===== src/rtl/gather_req_arbiter_if.sv =====
// Handshake bundle between four gather requesters, the arbiter and the DMA read engine.
// master drives requests and DMA responses; slave is the arbiter itself.
interface gather_req_arbiter_if #(
  parameter int ENTRY_WIDTH = 128,
  parameter int NUM_REQ     = 4
);
  logic [NUM_REQ-1:0]             req_valid;
  logic [NUM_REQ*ENTRY_WIDTH-1:0] req_data;
  logic [NUM_REQ-1:0]             req_last;
  logic [NUM_REQ-1:0]             req_ready;
  logic                           dma_rd_valid;
  logic [ENTRY_WIDTH-1:0]         dma_rd_data;
  logic [1:0]                     dma_rd_src;
  logic                           dma_rd_ready;
  logic                           dma_rd_done;
  logic [3:0]                     outstanding_cnt;

  modport master (
    output req_valid, req_data, req_last, dma_rd_ready, dma_rd_done,
    input  req_ready, dma_rd_valid, dma_rd_data, dma_rd_src, outstanding_cnt
  );

  modport slave (
    input  req_valid, req_data, req_last, dma_rd_ready, dma_rd_done,
    output req_ready, dma_rd_valid, dma_rd_data, dma_rd_src, outstanding_cnt
  );
endinterface


===== src/rtl/gather_req_arbiter.sv =====
// Round-robin arbiter feeding gather entries from four requesters into a credit-limited
// DMA read port; a grant stays locked on one requester until its last piece is accepted.
module gather_req_lane (
  input  logic        valid,
  input  logic        sel,
  input  logic        in_grant,
  input  logic        can_accept,
  input  logic [31:0] size,
  output logic        ready,
  output logic        fire,
  output logic        size_nz
);
  assign ready   = in_grant & sel & can_accept;
  assign fire    = ready & valid;
  assign size_nz = |size;
endmodule

module gather_req_arbiter #(
  parameter int ENTRY_WIDTH     = 128,
  parameter int MAX_OUTSTANDING = 8
) (
  input logic                 clk,
  input logic                 rst_n,
  gather_req_arbiter_if.slave bus
);
  localparam int NUM_REQ = 4;
  localparam int SZ_LSB  = 64;

  typedef enum logic {IDLE_s, GRANT_s} state_t;

  state_t     state, state_nxt;
  logic [1:0] grant, grant_nxt;
  logic [1:0] rr_ptr, rr_nxt;
  logic [1:0] pick;

  logic                   rd_valid;
  logic [ENTRY_WIDTH-1:0] rd_data;
  logic [1:0]             rd_src;
  logic [3:0]             cnt;

  logic [NUM_REQ-1:0][ENTRY_WIDTH-1:0] entry_v;
  logic [NUM_REQ-1:0] ready_v, fire_v, size_nz_v;

  logic [4:0] inflight;
  logic       credit, can_accept, in_grant, out_xfer;
  logic       acc, acc_last, acc_load, dec;

  // The entry sitting in the output register already holds a credit.
  assign inflight   = {1'b0, cnt} + {4'b0, rd_valid};
  assign credit     = inflight < 5'(MAX_OUTSTANDING);
  assign can_accept = credit & (~rd_valid | bus.dma_rd_ready);
  assign in_grant   = (state == GRANT_s);
  assign out_xfer   = rd_valid & bus.dma_rd_ready;

  for (genvar g = 0; g < NUM_REQ; g++) begin : g_lane
    assign entry_v[g] = bus.req_data[g*ENTRY_WIDTH +: ENTRY_WIDTH];
    gather_req_lane u_lane (
      .valid      (bus.req_valid[g]),
      .sel        (grant == 2'(g)),
      .in_grant   (in_grant),
      .can_accept (can_accept),
      .size       (entry_v[g][SZ_LSB +: 32]),
      .ready      (ready_v[g]),
      .fire       (fire_v[g]),
      .size_nz    (size_nz_v[g])
    );
  end

  assign acc      = |fire_v;
  assign acc_last = bus.req_last[grant];
  assign acc_load = acc & size_nz_v[grant];

  always_comb begin
    logic       found;
    logic [1:0] idx;
    pick  = rr_ptr;
    found = 1'b0;
    for (int k = 0; k < NUM_REQ; k++) begin
      idx = rr_ptr + 2'(k);
      if (!found && bus.req_valid[idx]) begin
        pick  = idx;
        found = 1'b1;
      end
    end
  end

  always_comb begin
    state_nxt = state;
    grant_nxt = grant;
    rr_nxt    = rr_ptr;
    case (state)
      IDLE_s: begin
        if (|bus.req_valid && credit) begin
          grant_nxt = pick;
          state_nxt = GRANT_s;
        end
      end
      GRANT_s: begin
        if (acc && acc_last) begin
          state_nxt = IDLE_s;
          rr_nxt    = grant + 2'd1;
        end
      end
      default: state_nxt = IDLE_s;
    endcase
  end

  always_ff @(posedge clk or negedge rst_n) begin
    if (!rst_n) begin
      state  <= IDLE_s;
      grant  <= 2'd0;
      rr_ptr <= 2'd0;
    end else begin
      state  <= state_nxt;
      grant  <= grant_nxt;
      rr_ptr <= rr_nxt;
    end
  end

  // Zero-size pieces complete the handshake but never reach the DMA port.
  always_ff @(posedge clk or negedge rst_n) begin
    if (!rst_n) begin
      rd_valid <= 1'b0;
      rd_data  <= '0;
      rd_src   <= 2'd0;
    end else if (acc_load) begin
      rd_valid <= 1'b1;
      rd_data  <= entry_v[grant];
      rd_src   <= grant;
    end else if (out_xfer) begin
      rd_valid <= 1'b0;
    end
  end

  assign dec = bus.dma_rd_done & (cnt != 4'd0);

  always_ff @(posedge clk or negedge rst_n) begin
    if (!rst_n) begin
      cnt <= 4'd0;
    end else begin
      case ({out_xfer, dec})
        2'b10:   cnt <= cnt + 4'd1;
        2'b01:   cnt <= cnt - 4'd1;
        default: cnt <= cnt;
      endcase
    end
  end

  assign bus.req_ready       = ready_v;
  assign bus.dma_rd_valid    = rd_valid;
  assign bus.dma_rd_data     = rd_data;
  assign bus.dma_rd_src      = rd_src;
  assign bus.outstanding_cnt = cnt;
endmodule


===== src/flat_wrapper.sv =====
// flat-port wrapper written by rule: the top's interface ports become plain ports
module gather_req_arbiter_flat 
#(
  parameter int ENTRY_WIDTH     = 128,
  parameter int MAX_OUTSTANDING = 8
)
  (clk, rst_n, bus_req_valid, bus_req_data, bus_req_last, bus_dma_rd_ready, bus_dma_rd_done, bus_req_ready, bus_dma_rd_valid, bus_dma_rd_data, bus_dma_rd_src, bus_outstanding_cnt);
  gather_req_arbiter_if #(.ENTRY_WIDTH(ENTRY_WIDTH)) bus_i ();
  input logic clk;
  input logic rst_n;
  input wire logic [$bits(bus_i.req_valid)-1:0] bus_req_valid;
  input wire logic [$bits(bus_i.req_data)-1:0] bus_req_data;
  input wire logic [$bits(bus_i.req_last)-1:0] bus_req_last;
  input wire logic [$bits(bus_i.dma_rd_ready)-1:0] bus_dma_rd_ready;
  input wire logic [$bits(bus_i.dma_rd_done)-1:0] bus_dma_rd_done;
  output wire logic [$bits(bus_i.req_ready)-1:0] bus_req_ready;
  output wire logic [$bits(bus_i.dma_rd_valid)-1:0] bus_dma_rd_valid;
  output wire logic [$bits(bus_i.dma_rd_data)-1:0] bus_dma_rd_data;
  output wire logic [$bits(bus_i.dma_rd_src)-1:0] bus_dma_rd_src;
  output wire logic [$bits(bus_i.outstanding_cnt)-1:0] bus_outstanding_cnt;
  assign bus_i.req_valid = bus_req_valid;
  assign bus_i.req_data = bus_req_data;
  assign bus_i.req_last = bus_req_last;
  assign bus_i.dma_rd_ready = bus_dma_rd_ready;
  assign bus_i.dma_rd_done = bus_dma_rd_done;
  assign bus_req_ready = bus_i.req_ready;
  assign bus_dma_rd_valid = bus_i.dma_rd_valid;
  assign bus_dma_rd_data = bus_i.dma_rd_data;
  assign bus_dma_rd_src = bus_i.dma_rd_src;
  assign bus_outstanding_cnt = bus_i.outstanding_cnt;
  gather_req_arbiter #(.ENTRY_WIDTH(ENTRY_WIDTH), .MAX_OUTSTANDING(MAX_OUTSTANDING)) u_core (.clk(clk), .rst_n(rst_n), .bus(bus_i));
endmodule

===== config.mk =====
export PLATFORM = ihp-sg13g2
export DESIGN_NAME = gather_req_arbiter_flat
export DESIGN_NICKNAME = d
export VERILOG_FILES = /design/src/rtl/gather_req_arbiter_if.sv /design/src/rtl/gather_req_arbiter.sv /design/src/flat_wrapper.sv
export SDC_FILE = /design/constraint.sdc
export NUM_CORES = 1
export LEC_CHECK = 0
export BUFFER_PORTS_ARGS = -buffer_cell sg13g2_buf_4
export CAP_MARGIN = 40
export CORE_UTILIZATION = 41
export CTS_CLUSTER_DIAMETER = 60
export CTS_CLUSTER_SIZE = 4
export DETAILED_ROUTE_END_ITERATION = 10
export PLACE_DENSITY = 0.9
export SYNTH_ARGS = -nofsm -noshare
export SYNTH_HDL_FRONTEND = slang
export SYNTH_HIERARCHICAL = 1
export SYNTH_SLANG_ARGS = --single-unit

===== constraint.sdc =====
create_clock -name clk -period 1.5 [get_ports clk]
set_input_delay 0.15 -clock clk [delete_from_list [all_inputs] [get_ports clk]]
set_output_delay 0.15 -clock clk [all_outputs]
set_load 0.01 [all_outputs]

# == Yosys cells after proc, flatten, opt, wreduce, memory -nomap -nowiden ==
# Cells that the tools add are included.
# op_classes
addsub,7
n_lt_le_gt_ge,6
eq_ne,5
n_mux,26
n_bitwise,19
n_reduce_logical,20
# ops
cell,count
$bmux W128 S2,1
$mux W128,1
$reduce_or A32 Y1,4
$and A1 B1 Y1,16
$lt A2 B3 Y1 const B,5
$mux W1,13
$bmux W1 S2,6
$pmux W4 S2,1
$reduce_or A4 Y1,2
$eq A2 B2 Y1 const B,3
$mux W2,3
$add A4 B1 Y5,1
$logic_and A1 B1 Y1,5
$lt A5 B4 Y1 const B,1
$add A2 B1 Y2 const B,2
$add A2 B2 Y2 const B,2
$add A4 B1 Y4 const B,1
$eq A2 B1 Y1 const B,2
$reduce_and A2 Y1,2
$reduce_bool A2 Y1,2
$reduce_bool A4 Y1,1
$sub A4 B1 Y4 const B,1
$logic_not A1 Y1,3
$logic_not A2 Y1,1
3 further kinds,4
# word_totals
reg_bits,140
output_inout_bits,139
elab_cells,90

# == Longest topological paths before layout ==
# Gate-level depths: netlist of run 1.
# depth
depth_word,12
mapped_depth,12

# == Modules after synthesis ==
# The synthesis of run 1 kept the hierarchy.
# modules_own_cells
module,instances,cells_per_inst,area_per_inst_um2,seq_area_each_um2
gather_req_arbiter,1,521,15846.9,6858.4
gather_req_lane,4,13,215.9,0.0

# == Worst setup path before layout of run 1 ==
# Ideal clock, no wire load.
# synth_timing
kind,register to register
from,"register u_core.cnt[2], in the netlist u_core/bus.outstanding_cnt[2]"
to,"register u_core.rd_src[0], in the netlist u_core/bus.dma_rd_src[0]"
setup_time_ps,122
arrival_ps,1488
required_time_ps,1378
path_slack_ps,-110
stages_incl_launch_ff,13
path_buffers,4
synth_period_minus_slack_ps,1610
path_cell_list,dfrbpq_1 > buf_4 > nand2_1 > nor3_1 > nor3_1 > and3_1 > and2_1 > or4_1 > nand2_2 > buf_8 > buf_16 > buf_16 > mux2_1
# synth_via
elab_chain_cells,7
word_cells_on_any_way,13
# synth_lines
element,line,rtl
from (decl),gather_req_arbiter.sv:39,logic [3:0] cnt;
from (signal assigned),gather_req_arbiter.sv:142,2'b10: cnt <= cnt + 4'd1;
from (signal assigned),gather_req_arbiter.sv:143,2'b01: cnt <= cnt - 4'd1;
from (signal assigned),gather_req_arbiter.sv:144,default: cnt <= cnt;
$add A4 B1 Y5,gather_req_arbiter.sv:49,"assign inflight = {1'b0, cnt} + {4'b0, rd_valid};"
$lt A5 B4 Y1,gather_req_arbiter.sv:50,assign credit = inflight < 5'(MAX_OUTSTANDING);
$and A1 B1 Y1,gather_req_arbiter.sv:51,assign can_accept = credit & (~rd_valid | bus.dma_rd_ready);
net u_core.can_accept,gather_req_arbiter.sv:45,"logic credit, can_accept, in_grant, out_xfer;"
$and A1 B1 Y1,gather_req_arbiter.sv:13,assign ready = in_grant & sel & can_accept;
net bus_req_ready[2],flat_wrapper.sv:16,output wire logic [$bits(bus_i.req_ready)-1:0] bus_req_ready;
$and A1 B1 Y1,gather_req_arbiter.sv:14,assign fire = ready & valid;
net u_core.fire_v[2],gather_req_arbiter.sv:42,"logic [NUM_REQ-1:0] ready_v, fire_v, size_nz_v;"
$reduce_or A4 Y1,gather_req_arbiter.sv:69,assign acc = |fire_v;
$and A1 B1 Y1,gather_req_arbiter.sv:71,assign acc_load = acc & size_nz_v[grant];
to (signal assigned),gather_req_arbiter.sv:129,rd_src <= grant;
to (decl),gather_req_arbiter.sv:38,logic [1:0] rd_src;
# The timed path passes the listed nets, and every way through them passes these cells.
# A chain may end at the register's enable or synchronous reset.

# == Final worst setup path of run 1 ==
# layout_timing
from,"register u_core.cnt[2], in the netlist u_core/bus.outstanding_cnt[2]"
to,"register u_core.rd_data[55], in the netlist u_core/bus.dma_rd_data[55]"
# layout_via
elab_chain_cells,7
word_cells_on_any_way,13
# layout_lines
element,line,rtl
$add A4 B1 Y5,gather_req_arbiter.sv:49,
$lt A5 B4 Y1,gather_req_arbiter.sv:50,
$and A1 B1 Y1,gather_req_arbiter.sv:51,
net u_core.can_accept,gather_req_arbiter.sv:45,
$and A1 B1 Y1,gather_req_arbiter.sv:13,
$and A1 B1 Y1,gather_req_arbiter.sv:14,
net u_core.fire_v[1],gather_req_arbiter.sv:42,
$reduce_or A4 Y1,gather_req_arbiter.sv:69,
$and A1 B1 Y1,gather_req_arbiter.sv:71,
to (signal assigned),gather_req_arbiter.sv:128,rd_data <= entry_v[grant];
to (decl),gather_req_arbiter.sv:37,logic [ENTRY_WIDTH-1:0] rd_data;
# The timed path passes the listed nets, and every way through them passes these cells.

==> results.md, run 1 <==
- Skew-Pair Late Insertion Delay: about 0.36 ns
- Clk sink count: 140
- Die ar.: around 56,000 µm²
- Final GP Congestion: ~0.7
- Portion of netlist area occupied by mux cells: 44.0%
- Routed WL: between 60,000 and 70,000 µm
- Setup CP Type: reg -> reg
- DR WL/cell: ~45 µm
- Setup WS pre-CTS: -0.200 ns
- Area grow syn2layout: 74.8%
- Worst-path fanout max: 8
- Number of H-tree levels: 5
- Vias in the first global route: 9,545
- TritonCTS buffer count: 49
- DR WL Metal3: approximately 31,000 µm
- Core area: slightly above 40,000 µm²
- Vias: approximately 8.6k
- First-pass GRT wire length: about 86,000 µm
- Setup violators final: 107
- Tap Count: 0
- Metal4 Wirelength: 1560 µm
- Fmax: about 0.64 GHz
- Leakage: about 1.1 µW
- Simple-gate share of the synthesized area: 7.57%
- Max-fanout violation count: 1
- Vias per std cell: between 6 and 7
- Fin crit period: 1.55 ns
- Violated checks: max-fanout violations, negative setup slack
- CP Capture Type: flip-flop
- # Max-Cap Violations: 0
- Grt ovf: 0
- Slew margin rel.: between 80% and 90%
- Skew final: roughly 0.0071 ns
- XOR/XNOR share of the synthesized area: 0.0869%
- Initial antenna violation count: 0
- Syn Inst Count: roughly 570
- CTS root buffer: buf_8
- Detailed Place HPWL: 55,800 µm
- Worst EP required: between 1.5 and 2 ns
- IO Pins: approximately 660
- Period utilisation layout: 103%
- Pwr Density: a little under 1000 nW/µm²
- GRT Overall Usage: 14.3%
- WP data arrival: ~1.8 ns
- WL Metal2: roughly 31,000 µm
- Cells along the critical path: nand2_2 -> nor3_2 -> nor3_2 -> and3_1 -> and2_1 -> or4_1 -> nand2_2 -> buf_8 -> buf_16 -> buf_16 -> mux2_1
- 1st-pass router iterations: 4
- Max Buffers Root-to-Sink: 3
- TritonCTS clock tree: built
- Slew Limit Fails: 0
- Post-synthesis sequential area ratio: between 40% and 50%
- Share of post-route cells with drive strength above 1: 56.3%
- Util after Layout: ~72%
- Chip height: roughly 240 µm
- Flop2flop setup slack: -0.05 ns
- Cell family with most CP delay: simple AND/OR/NAND/NOR gates
- PnR Total Power: between 20,000 and 30,000 µW
- Status: finished, violations left
- DRC: 0
- Mapped Avg Cell Area: between 20 and 30 µm²
- Largest net degree at the start of global routing: 17
- Row Count: between 50 and 60
- Drt initial violations: between 600 and 700
- Worst setup SP type: flip-flop
- Final setup margin: -0.0516 ns
- Syn_nets: 1,097
- Peak supply drop: 0.0128 V
- Worst-path clk slew: around 0.030 ns
- Tightest Pin Transition: 0.385 ns
- Die W: 237 µm
- HP Class: in -> reg
- Fin nets: around 1.9k
- Hold Vio Cnt, Final: 0
- Synth Flop Type: dfrbpq_1
- Starting Density: about two fifths
- Slowest cell on the critical path: or4_1
- Buf/Inv on CP: 3
- ANT nets after route: 0
- IO buf count: roughly 660
- Post-synthesis compound-gate area fraction: between 1 and 1.5%
- Yosys warns: 8
- Distinct cell type count after synthesis: 30
- Crit-path max cell delay: 0.28 ns
- Ant diodes: 0
- Mapped Area: 16,700 µm²
- Register bit total from synthesis: 140
- Largest family of logic cells by synthesized area: multiplexers
- RSZ-0062 raised after global routing: yes
==> kinds of logic after synthesis <==
group                  count (synthesis)
AND/OR/NAND/NOR                       96
buffers and inverters                 57
XOR/XNOR                               1
flip-flops                           140
AO/OA/AOI/OAI                         17
multiplexers                         262
==> final timing paths <==
kind                                                  to                          start  cells after the start
max                           u_core/bus.dma_rd_data[55]  u_core/bus.outstanding_cnt[2]                     11
min                        u_core/bus.outstanding_cnt[0]               bus_dma_rd_ready                      3
max reg2reg                   u_core/bus.dma_rd_data[55]  u_core/bus.outstanding_cnt[2]                     11
min reg2reg                   u_core/bus.dma_rd_data[34]     u_core/bus.dma_rd_data[34]                      1
max in group asynchronous      u_core/bus.dma_rd_data[5]                          rst_n                      4
min in group asynchronous     u_core/bus.dma_rd_data[62]                          rst_n                      2
==> tightest hold or removal path, delay by kind of cell <==
family | cells | cell delay (ns)
AND/OR/NAND/NOR | 1 | 0.08
XOR/XNOR | 1 | 0.07
buffers and inverters | 1 | 0.06
==> synth_stat cells (all sizes together), types with 2 or more instances <==
library cell,count,area [µm²]
buf,49,992
dfrbpq,140,6860
nand4,9,98.0
nor3,6,54.4
o21ai,5,45.4
and2,5,45.4
a221oi,3,43.5
inv,8,43.5
a21oi,3,27.2
nand2,7,54.4
nor4,33,675
a21o,4,50.8
mux2,132,2400
nor2,9,65.3
nor2b,5,45.4
nand2b,2,18.1
mux4,130,4950
a22oi,2,21.7
and3,5,63.5
nand3,5,45.4
or2,8,72.6
==> layout by cell type, fill, tap and decap left out <==
| cell type | count |
|---|---|
| or4_1 | 1 |
| and2_1 | 5 |
| nor2_2 | 1 |
| or2_1 | 8 |
| a221oi_1 | 3 |
| a21o_1 | 4 |
| nor3_1 | 4 |
| buf_8 | 39 |
| nand2_2 | 2 |
| nor2b_1 | 5 |
| nand3_1 | 5 |
| dfrbpq_1 | 137 |
| nand2b_1 | 2 |
| inv_2 | 2 |
| buf_2 | 15 |
| dlygate4sd3_1 | 1 |
| buf_4 | 664 |
| nor3_2 | 2 |
| buf_1 | 121 |
| nand3b_1 | 1 |
| a21oi_1 | 3 |
| xor2_1 | 1 |
| nor2_1 | 8 |
| nor4_2 | 29 |
| mux2_1 | 132 |
| nand4_1 | 9 |
| dfrbpq_2 | 3 |
| and3_1 | 5 |
| inv_1 | 18 |
| nand2_1 | 5 |
| mux4_1 | 130 |
| nor4_1 | 4 |
| a22oi_1 | 2 |
| buf_16 | 40 |
| o21ai_1 | 5 |
==> report_power, final <==
| part | internal, µW | switching (µW) |
|---|---|---|
| sequential | 7860 | 819 |
| clock | 3180 | 1390 |
| combinational | 9790 | 5050 |
| total | 20800 | 7260 |
==> layout make-up <==
cell class,count,area (µm²)
clock buffer,49,1500
clock inverter,12,65.3
fill,1563,11200
inverter,8,47.2
multi-input combinational,376,8840
sequential,140,6860
timing repair buffer,831,11900
==> flip-flops by register name (all words and copies together) (netlist names) <==
register and flops:
u_core/grant 2, u_core/bus.dma_rd_src 2, u_core/bus.dma_rd_valid 1, u_core/rr_ptr 2, u_core/bus.dma_rd_data 128, u_core/bus.outstanding_cnt 4
u_core/in_grant 1
==> metrics by stage <==
stage          hold slack [ns]  setup TNS (ns)  std cells  instance area, µm²
2_1_floorplan            0.247               0        573               16800
3_3_place_gp             0.312          -18.07       1341               27000
3_5_place_dp             0.312          -16.70       1341               27000
4_1_cts                0.00334           -5.02       1409               29000
5_1_grt                 0.0322          -14.09       1416               29200
6_report                0.0404           -2.98       1416               29200
==> per-layer routing <==
layer / GRT usage [%] / share of wire [%]
Metal2: 32.5 / 49
Metal3: 24.7 / 49
Metal4: 0.620 / 2.4
Metal5: 0 / 0.0063
==> timing repair <==
| item | CTS | global route |
|---|---|---|
| setup endpoints to repair | 106 | 132 |
| cloned | 0 | 0 |
| endpoints found under the hold margin | 0 | 1 |
| hold buffers | 0 | 1 |
| resized for setup | 23 | 15 |
| setup buffers | 7 | 7 |
| pin swaps | 9 | 8 |
Note: power is estimated with default switching activity, not from simulation.
==> run 2: changes to the inputs <==
--- a/config.mk
+++ b/config.mk
@@ -7,11 +7,12 @@
 export LEC_CHECK = 0
 export BUFFER_PORTS_ARGS = -buffer_cell sg13g2_buf_4
 export CAP_MARGIN = 40
-export CORE_UTILIZATION = 41
+export CORE_AREA = 18 18 210 213
 export CTS_CLUSTER_DIAMETER = 60
 export CTS_CLUSTER_SIZE = 4
 export DETAILED_ROUTE_END_ITERATION = 10
-export PLACE_DENSITY = 0.9
+export DIE_AREA = 0 0 228 231
+export PLACE_DENSITY = 0.94
 export SYNTH_ARGS = -nofsm -noshare
 export SYNTH_HDL_FRONTEND = slang
 export SYNTH_HIERARCHICAL = 1
==> constraint.sdc (replaced) <==
create_clock -name clk -period 1.9 [get_ports clk]
set_input_delay 0.19 -clock clk [delete_from_list [all_inputs] [get_ports clk]]
set_output_delay 0.19 -clock clk [all_outputs]
set_load 0.01 [all_outputs]
==> run 2 against run 1 <==
Net effect: the flow finishes with violations (max-fanout violations); non-clock buffer count down 71; sequential power down 21%; largest power group unchanged; count of clock-buffer cells in the layout unchanged; clock power down 21%; critical path depth unchanged; utilization up 2.9 points; critical endpoint is now u_core/bus.dma_rd_data[87]; design area down 4.9%; die area down 6.1%; sequential share of layout area up 1.2 points.
==> results.md, run 2 (synthesized netlist as in run 1, its figures left out) <==
- Status: finished, violations left
- Violated checks: max-fanout violations
- Setup violators final: 0
- WP data arrival: roughly 2 ns
- HP Class: in -> reg
- Setup CP Type: reg -> reg
- Peak supply drop: between 0.01 and 0.015 V
- CTS Hold Bufs: 0
- Routed WL: between 60,000 and 70,000 µm
- TritonCTS buffer count: 49
- Share of post-route cells with drive strength above 1: a little under three fifths
- Placed cell area: 26,200 µm²
- Setup WS pre-CTS: roughly 0.062 ns
- Slew Limit Fails: 0
- Worst-path fanout max: 8
- Max FFs per register: around 130
- Initial antenna violation count: 0
- DR WL/cell: between 40 and 50 µm
- Ant diodes: 0
- Fin nets: 1,859
- Clk sink count: between 100 and 150
- IO Pins: 663
- Worst-path clk slew: approximately 0.03 ns
- Max-fanout violation count: 1
- Worst setup SP type: flip-flop
- ANT nets after route: 0
- Inst Count DP: between 1k and 1.5k
- RSZ-0062 raised after global routing: no
- Period utilisation layout: 91.3%
- Final instance area: 27,800 µm²
- Setup TNS: 0 ns
- Pwr Density: between 700 and 800 nW/µm²
- Final GP Congestion: around 0.7
- Max Buffers Root-to-Sink: 3
- Largest net degree at the start of global routing: 17
- Skew-Pair Late Insertion Delay: ~0.36 ns
- First-pass GRT wire length: between 80,000 and 90,000 µm
- Fmax: ~0.58 GHz
- Detailed Place HPWL: around 55,000 µm
- Final Non-Filler Cells: about 1.3k
- Core area: between 30,000 and 40,000 µm²
- Vias in the first global route: ~9.4k
- Drt initial violations: 832
- Number of H-tree levels: 5
- Most frequent cells in the layout: buf_4, dfrbpq_1, mux2_1
- Final setup margin: approximately 0.17 ns
- GRT Overall Usage: around 16%
- Tap Count: 0
- CTS root buffer: buf_8
- # Max-Cap Violations: 0
- Most common cell after layout, fill and taps aside: buf_4
- IO buf count: 662
- CP Capture Type: flip-flop
- Vias: between 8k and 9k
- Post-CTS setup buffer count: 0
- WL Metal2: ~32,000 µm
- Die ar.: ~53,000 µm²
- DRC: 0
- Slew margin rel.: roughly 83%
- Grt ovf: 0
- Tightest Pin Transition: 0.420 ns
- Area grow syn2layout: 66.3%
- Fin crit period: roughly 1.7 ns
- TritonCTS clock tree: built
- Number of gates resized after cts: 0
- Hold Vio Cnt, Final: 0
- Worst EP required: ~2.2 ns
- Chip height: roughly 230 µm
- Vias per std cell: 6.54
- Skew final: between 0.006 and 0.007 ns
- Row Count: 51
- 1st-pass router iterations: 5
- Die W: approximately 230 µm
- DR WL Metal3: 31,000 µm
- Leakage: between 0.9 and 1 µW
- Starting Density: about 45%
- Metal4 Wirelength: between 2000 and 3000 µm
## run 2: changes by cell type in the layout (fill, tap and decap cells not counted), sizes merged
cell	previous run	this run
dlygate4sd3	1	0
buf	879	809
## run 2: where the power goes
part	internal (µW)	total [µW]	switching [µW]
combinational	6500	10300	3810
sequential	6200	6870	666
clock	2510	3590	1080
## run 2: final timing paths
kind / end / cells past startpoint / from / slack, ns
worst min register to register: u_core/bus.dma_rd_data[7] / 1 / u_core/bus.dma_rd_data[7] / 0.32
worst max register to register: u_core/bus.dma_rd_data[87] / 11 / u_core/bus.outstanding_cnt[0] / 0.17
min in group asynchronous: u_core/bus.dma_rd_data[0] / 2 / rst_n / 0.18
worst max-delay path: u_core/bus.dma_rd_data[87] / 11 / u_core/bus.outstanding_cnt[0] / 0.17
max in group asynchronous: u_core/grant[1] / 3 / rst_n / 1.31
worst min-delay path: u_core/bus.dma_rd_valid / 3 / bus_dma_rd_ready / 0.08
## run 2: critical path, stage by stage, from the launching register on
cell	delay, ns
dfrbpq_1	0.23
inv_1	0.10
nor3_2	0.13
nor3_1	0.10
and3_1	0.12
and2_1	0.08
or4_1	0.24
nand2_2	0.07
buf_8	0.11
buf_8	0.09
buf_1	0.15
mux2_1	0.20
## run 2: layout make-up
type	count	area, µm²
repair buffers	760	10500
fillers	1318	9130
multi-input cells	376	8820
flip-flops and latches	140	6860
clock buffers	49	1500
clock inverters	12	65.3
inverters	8	43.5
## run 2: through the flow
step	hold slack [ns]	utilization (%)	power (µW)
3_5_place_dp	0.313	71.0	17000
5_1_grt	0.0722	75.3	21500
3_3_place_gp	0.311	71.0	16700
6_report	0.0765	75.3	20800
2_1_floorplan	0.287	-	13600
4_1_cts	0.0604	75.3	20700
## run 2: routing by layer
metal / GRT usage (%) / vias to the layer above / part of all wire (%)
Metal5: 0.0331 / - / 0.071
Metal4: 0.733 / 6 / 3.9
Metal3: 26.2 / 353 / 48
Metal2: 37.3 / 4287 / 49
Metal1: - / 4157 / -
==> run 3: changes to the inputs <==
--- a/config.mk
+++ b/config.mk
@@ -7,11 +7,11 @@
 export LEC_CHECK = 0
 export BUFFER_PORTS_ARGS = -buffer_cell sg13g2_buf_4
 export CAP_MARGIN = 40
-export CORE_AREA = 18 18 210 213
+export CORE_AREA = 17 17 209 212
 export CTS_CLUSTER_DIAMETER = 60
 export CTS_CLUSTER_SIZE = 4
 export DETAILED_ROUTE_END_ITERATION = 10
-export DIE_AREA = 0 0 228 231
+export DIE_AREA = 0 0 226 229
 export PLACE_DENSITY = 0.94
 export SYNTH_ARGS = -nofsm -noshare
 export SYNTH_HDL_FRONTEND = slang
==> constraint.sdc (replaced) <==
create_clock -name clk -period 1.9 [get_ports clk]
set_input_delay 0.19 -clock clk [delete_from_list [all_inputs] [get_ports clk]]
set_output_delay 0.19 -clock clk [all_outputs]
set_load 0.1 [all_outputs]
==> run 3 against run 2 <==
Net effect: the run still ends with max-fanout violations unresolved; first-iteration DRC count down 10%; design area decreased by 0.20%; global-route usage about the same; combinational power up 45%; total power grew 22%; utilization fell by 0.15 points; hold slack got worse by 0.0084 ns; highest routed layer unchanged; fmax decreased by 3.0%; cell count is 0.22% higher.
==> results.md, run 3 (synthesized netlist as in run 1, its figures left out) <==
- IO Pins: about 660
- Detailed Place HPWL: 56,400 µm
- Reg-to-Reg Start: u_core/bus.outstanding_cnt[0]
- # Max-Cap Violations: 0
- First-pass GRT wire length: about 88,000 µm
- Drt initial violations: 746
- CP Capture Type: flip-flop
- Flop2flop setup slack: 0.11 ns
- Number of gates resized after cts: 3
- Starting Density: between 40 and 50%
- Vias in the first global route: 9,312
- Setup WS pre-CTS: -0.141 ns
- Final instance area: ~28,000 µm²
- Pwr Density: slightly above 900 nW/µm²
- Hold Vio Cnt, Final: 0
- TritonCTS buffer count: roughly 50
- WL Metal2: approximately 31,000 µm
- Skew final: between 0.007 and 0.008 ns
- Vias per std cell: between 6 and 7
- CTS Hold Bufs: 0
- Row Count: just over 50
- Die W: 226 µm
- Reg2reg path depth: 11
- Placed cell area: between 20,000 and 30,000 µm²
- Leakage: around 0.91 µW
- Share of post-route cells with drive strength above 1: about 57%
- Max Buffers Root-to-Sink: 3
- Setup violators final: 0
- Largest net degree at the start of global routing: 17
- Initial antenna violation count: 0
- Fillers: 1,351
- Cell repeated most along the worst path: buf_4
- PnR Total Power: between 20,000 and 30,000 µW
- Number of H-tree levels: 5
- Slowest cell on the critical path: or4_1
- TritonCTS clock tree: built
- Die ar.: 51,800 µm²
- WP data arrival: between 2 and 2.5 ns
- Fin nets: approximately 1.9k
- Vias: 8,758
- Worst setup SP type: flip-flop
- Max FFs per register: roughly 130
- Worst Hold Path EP: u_core/bus.dma_rd_valid
- CTS root buffer: buf_8
- Inst Count DP: roughly 1.3k
- Chip height: 229 µm
- Most frequent cells in the layout: buf_4, dfrbpq_1, mux2_1
- Tightest Pin Transition: 0.415 ns
- DRC: 0
- IO buf count: ~660
- Hold_ws: 0.0681 ns
- Worst-path fanout max: 8
- Tap Count: 0
- Worst-path clk slew: 0.03 ns
- Core area: around 37,000 µm²
- Peak supply drop: around 0.019 V
- Grt ovf: 0
- Crit-path max cell delay: ~0.29 ns
- Fin crit period: approximately 1.8 ns
- FF-to-FF End: u_core/bus.dma_rd_data[6]
- DR WL Metal3: 30,400 µm
- DR WL/cell: between 40 and 50 µm
- Metal4 Wirelength: about 2600 µm
- Ant diodes: 0
- Final Non-Filler Cells: roughly 1.3k
- Final GP Congestion: between 0.6 and 0.7
- Clk sink count: 140
- GRT Overall Usage: approximately 16%
- Max-fanout violation count: 1
- Post-CTS setup buffer count: 0
- Violated checks: max-fanout violations
- Status: finished, violations left
- Cells along the critical path: inv_1 -> nor3_2 -> nor3_1 -> and3_2 -> and2_1 -> or4_1 -> nand2_2 -> buf_8 -> buf_4 -> buf_4 -> mux2_1
- Hold depth: 3
- Area grow syn2layout: 66.0%
- 1st-pass router iterations: 4
- HP Class: in -> reg
- Most common cell after layout, fill and taps aside: buf_4
- RSZ-0062 raised after global routing: no
- Min-delay src: bus_dma_rd_ready
- Final setup margin: between 0.1 and 0.15 ns
- Skew-Pair Late Insertion Delay: 0.37 ns
- ANT nets after route: 0
- Slew margin rel.: between 80% and 90%
- Worst EP required: ~2.1 ns
- Slew Limit Fails: 0
- Routed WL: about 64,000 µm
- Setup CP Type: reg -> reg
- Period utilisation layout: 94.1%
- Fmax: 0.559 GHz
## run 3: cell types whose count changed in the layout (fill, tap and decap cells not counted), moves of 4 or more
cell	before	now
and3_2	0	4
dfrbpq_1	140	135
buf_1	74	84
and3_1	5	1
dfrbpq_2	0	5
buf_8	40	35
## run 3: how the worst max path moves through the flow
stage | start | end | depth (start not counted)
floorplan | u_core/bus.outstanding_cnt[2] | u_core/bus.dma_rd_data[0] | 12
global placement | bus_req_data[473] | u_core/bus.dma_rd_data[27] | 9
detailed placement | bus_req_data[217] | u_core/bus.dma_rd_data[6] | 10
CTS | u_core/bus.outstanding_cnt[0] | u_core/bus.dma_rd_data[6] | 11
global route | u_core/bus.outstanding_cnt[0] | u_core/bus.dma_rd_data[6] | 11
finish | u_core/bus.outstanding_cnt[0] | u_core/bus.dma_rd_data[6] | 11
## run 3: stage by stage
step                TNS, ns  utilization [%]
floorplan                 0                -
global placement          0             70.8
detailed placement    -2.81             70.8
CTS                       0             75.1
global route              0             75.1
finish                    0             75.1
## run 3: cell type report
| type | count | area [µm²] | share of cell area [%] |
|---|---|---|---|
| timing repair buffer | 763 | 10400 | 37.6 |
| multi-input combinational | 376 | 8820 | 31.8 |
| sequential | 140 | 6870 | 24.8 |
| clock buffer | 49 | 1500 | 5.42 |
| clock inverter | 12 | 65.3 | 0.235 |
| inverter | 8 | 43.5 | 0.157 |
## run 3: routing by layer
metal,track usage [%],vias up,share of wire [%]
Metal3,26.3,331,47
Metal5,0,-,0.22
Metal2,37.5,4255,49
Metal1,-,4158,-
Metal4,0.952,14,4.0
## run 3: power breakdown
group	internal [µW]	switching, µW
sequential	6210	663
clock	2510	1090
combinational	6490	8460
total	15200	10200
## run 3: worst max-delay path, delay by kind of cell, from the launching register on
family | cells | cell delay (ns)
buf+inv | 4 | 0.45
simple gates | 6 | 0.81
mux | 1 | 0.18
flops | 1 | 0.21
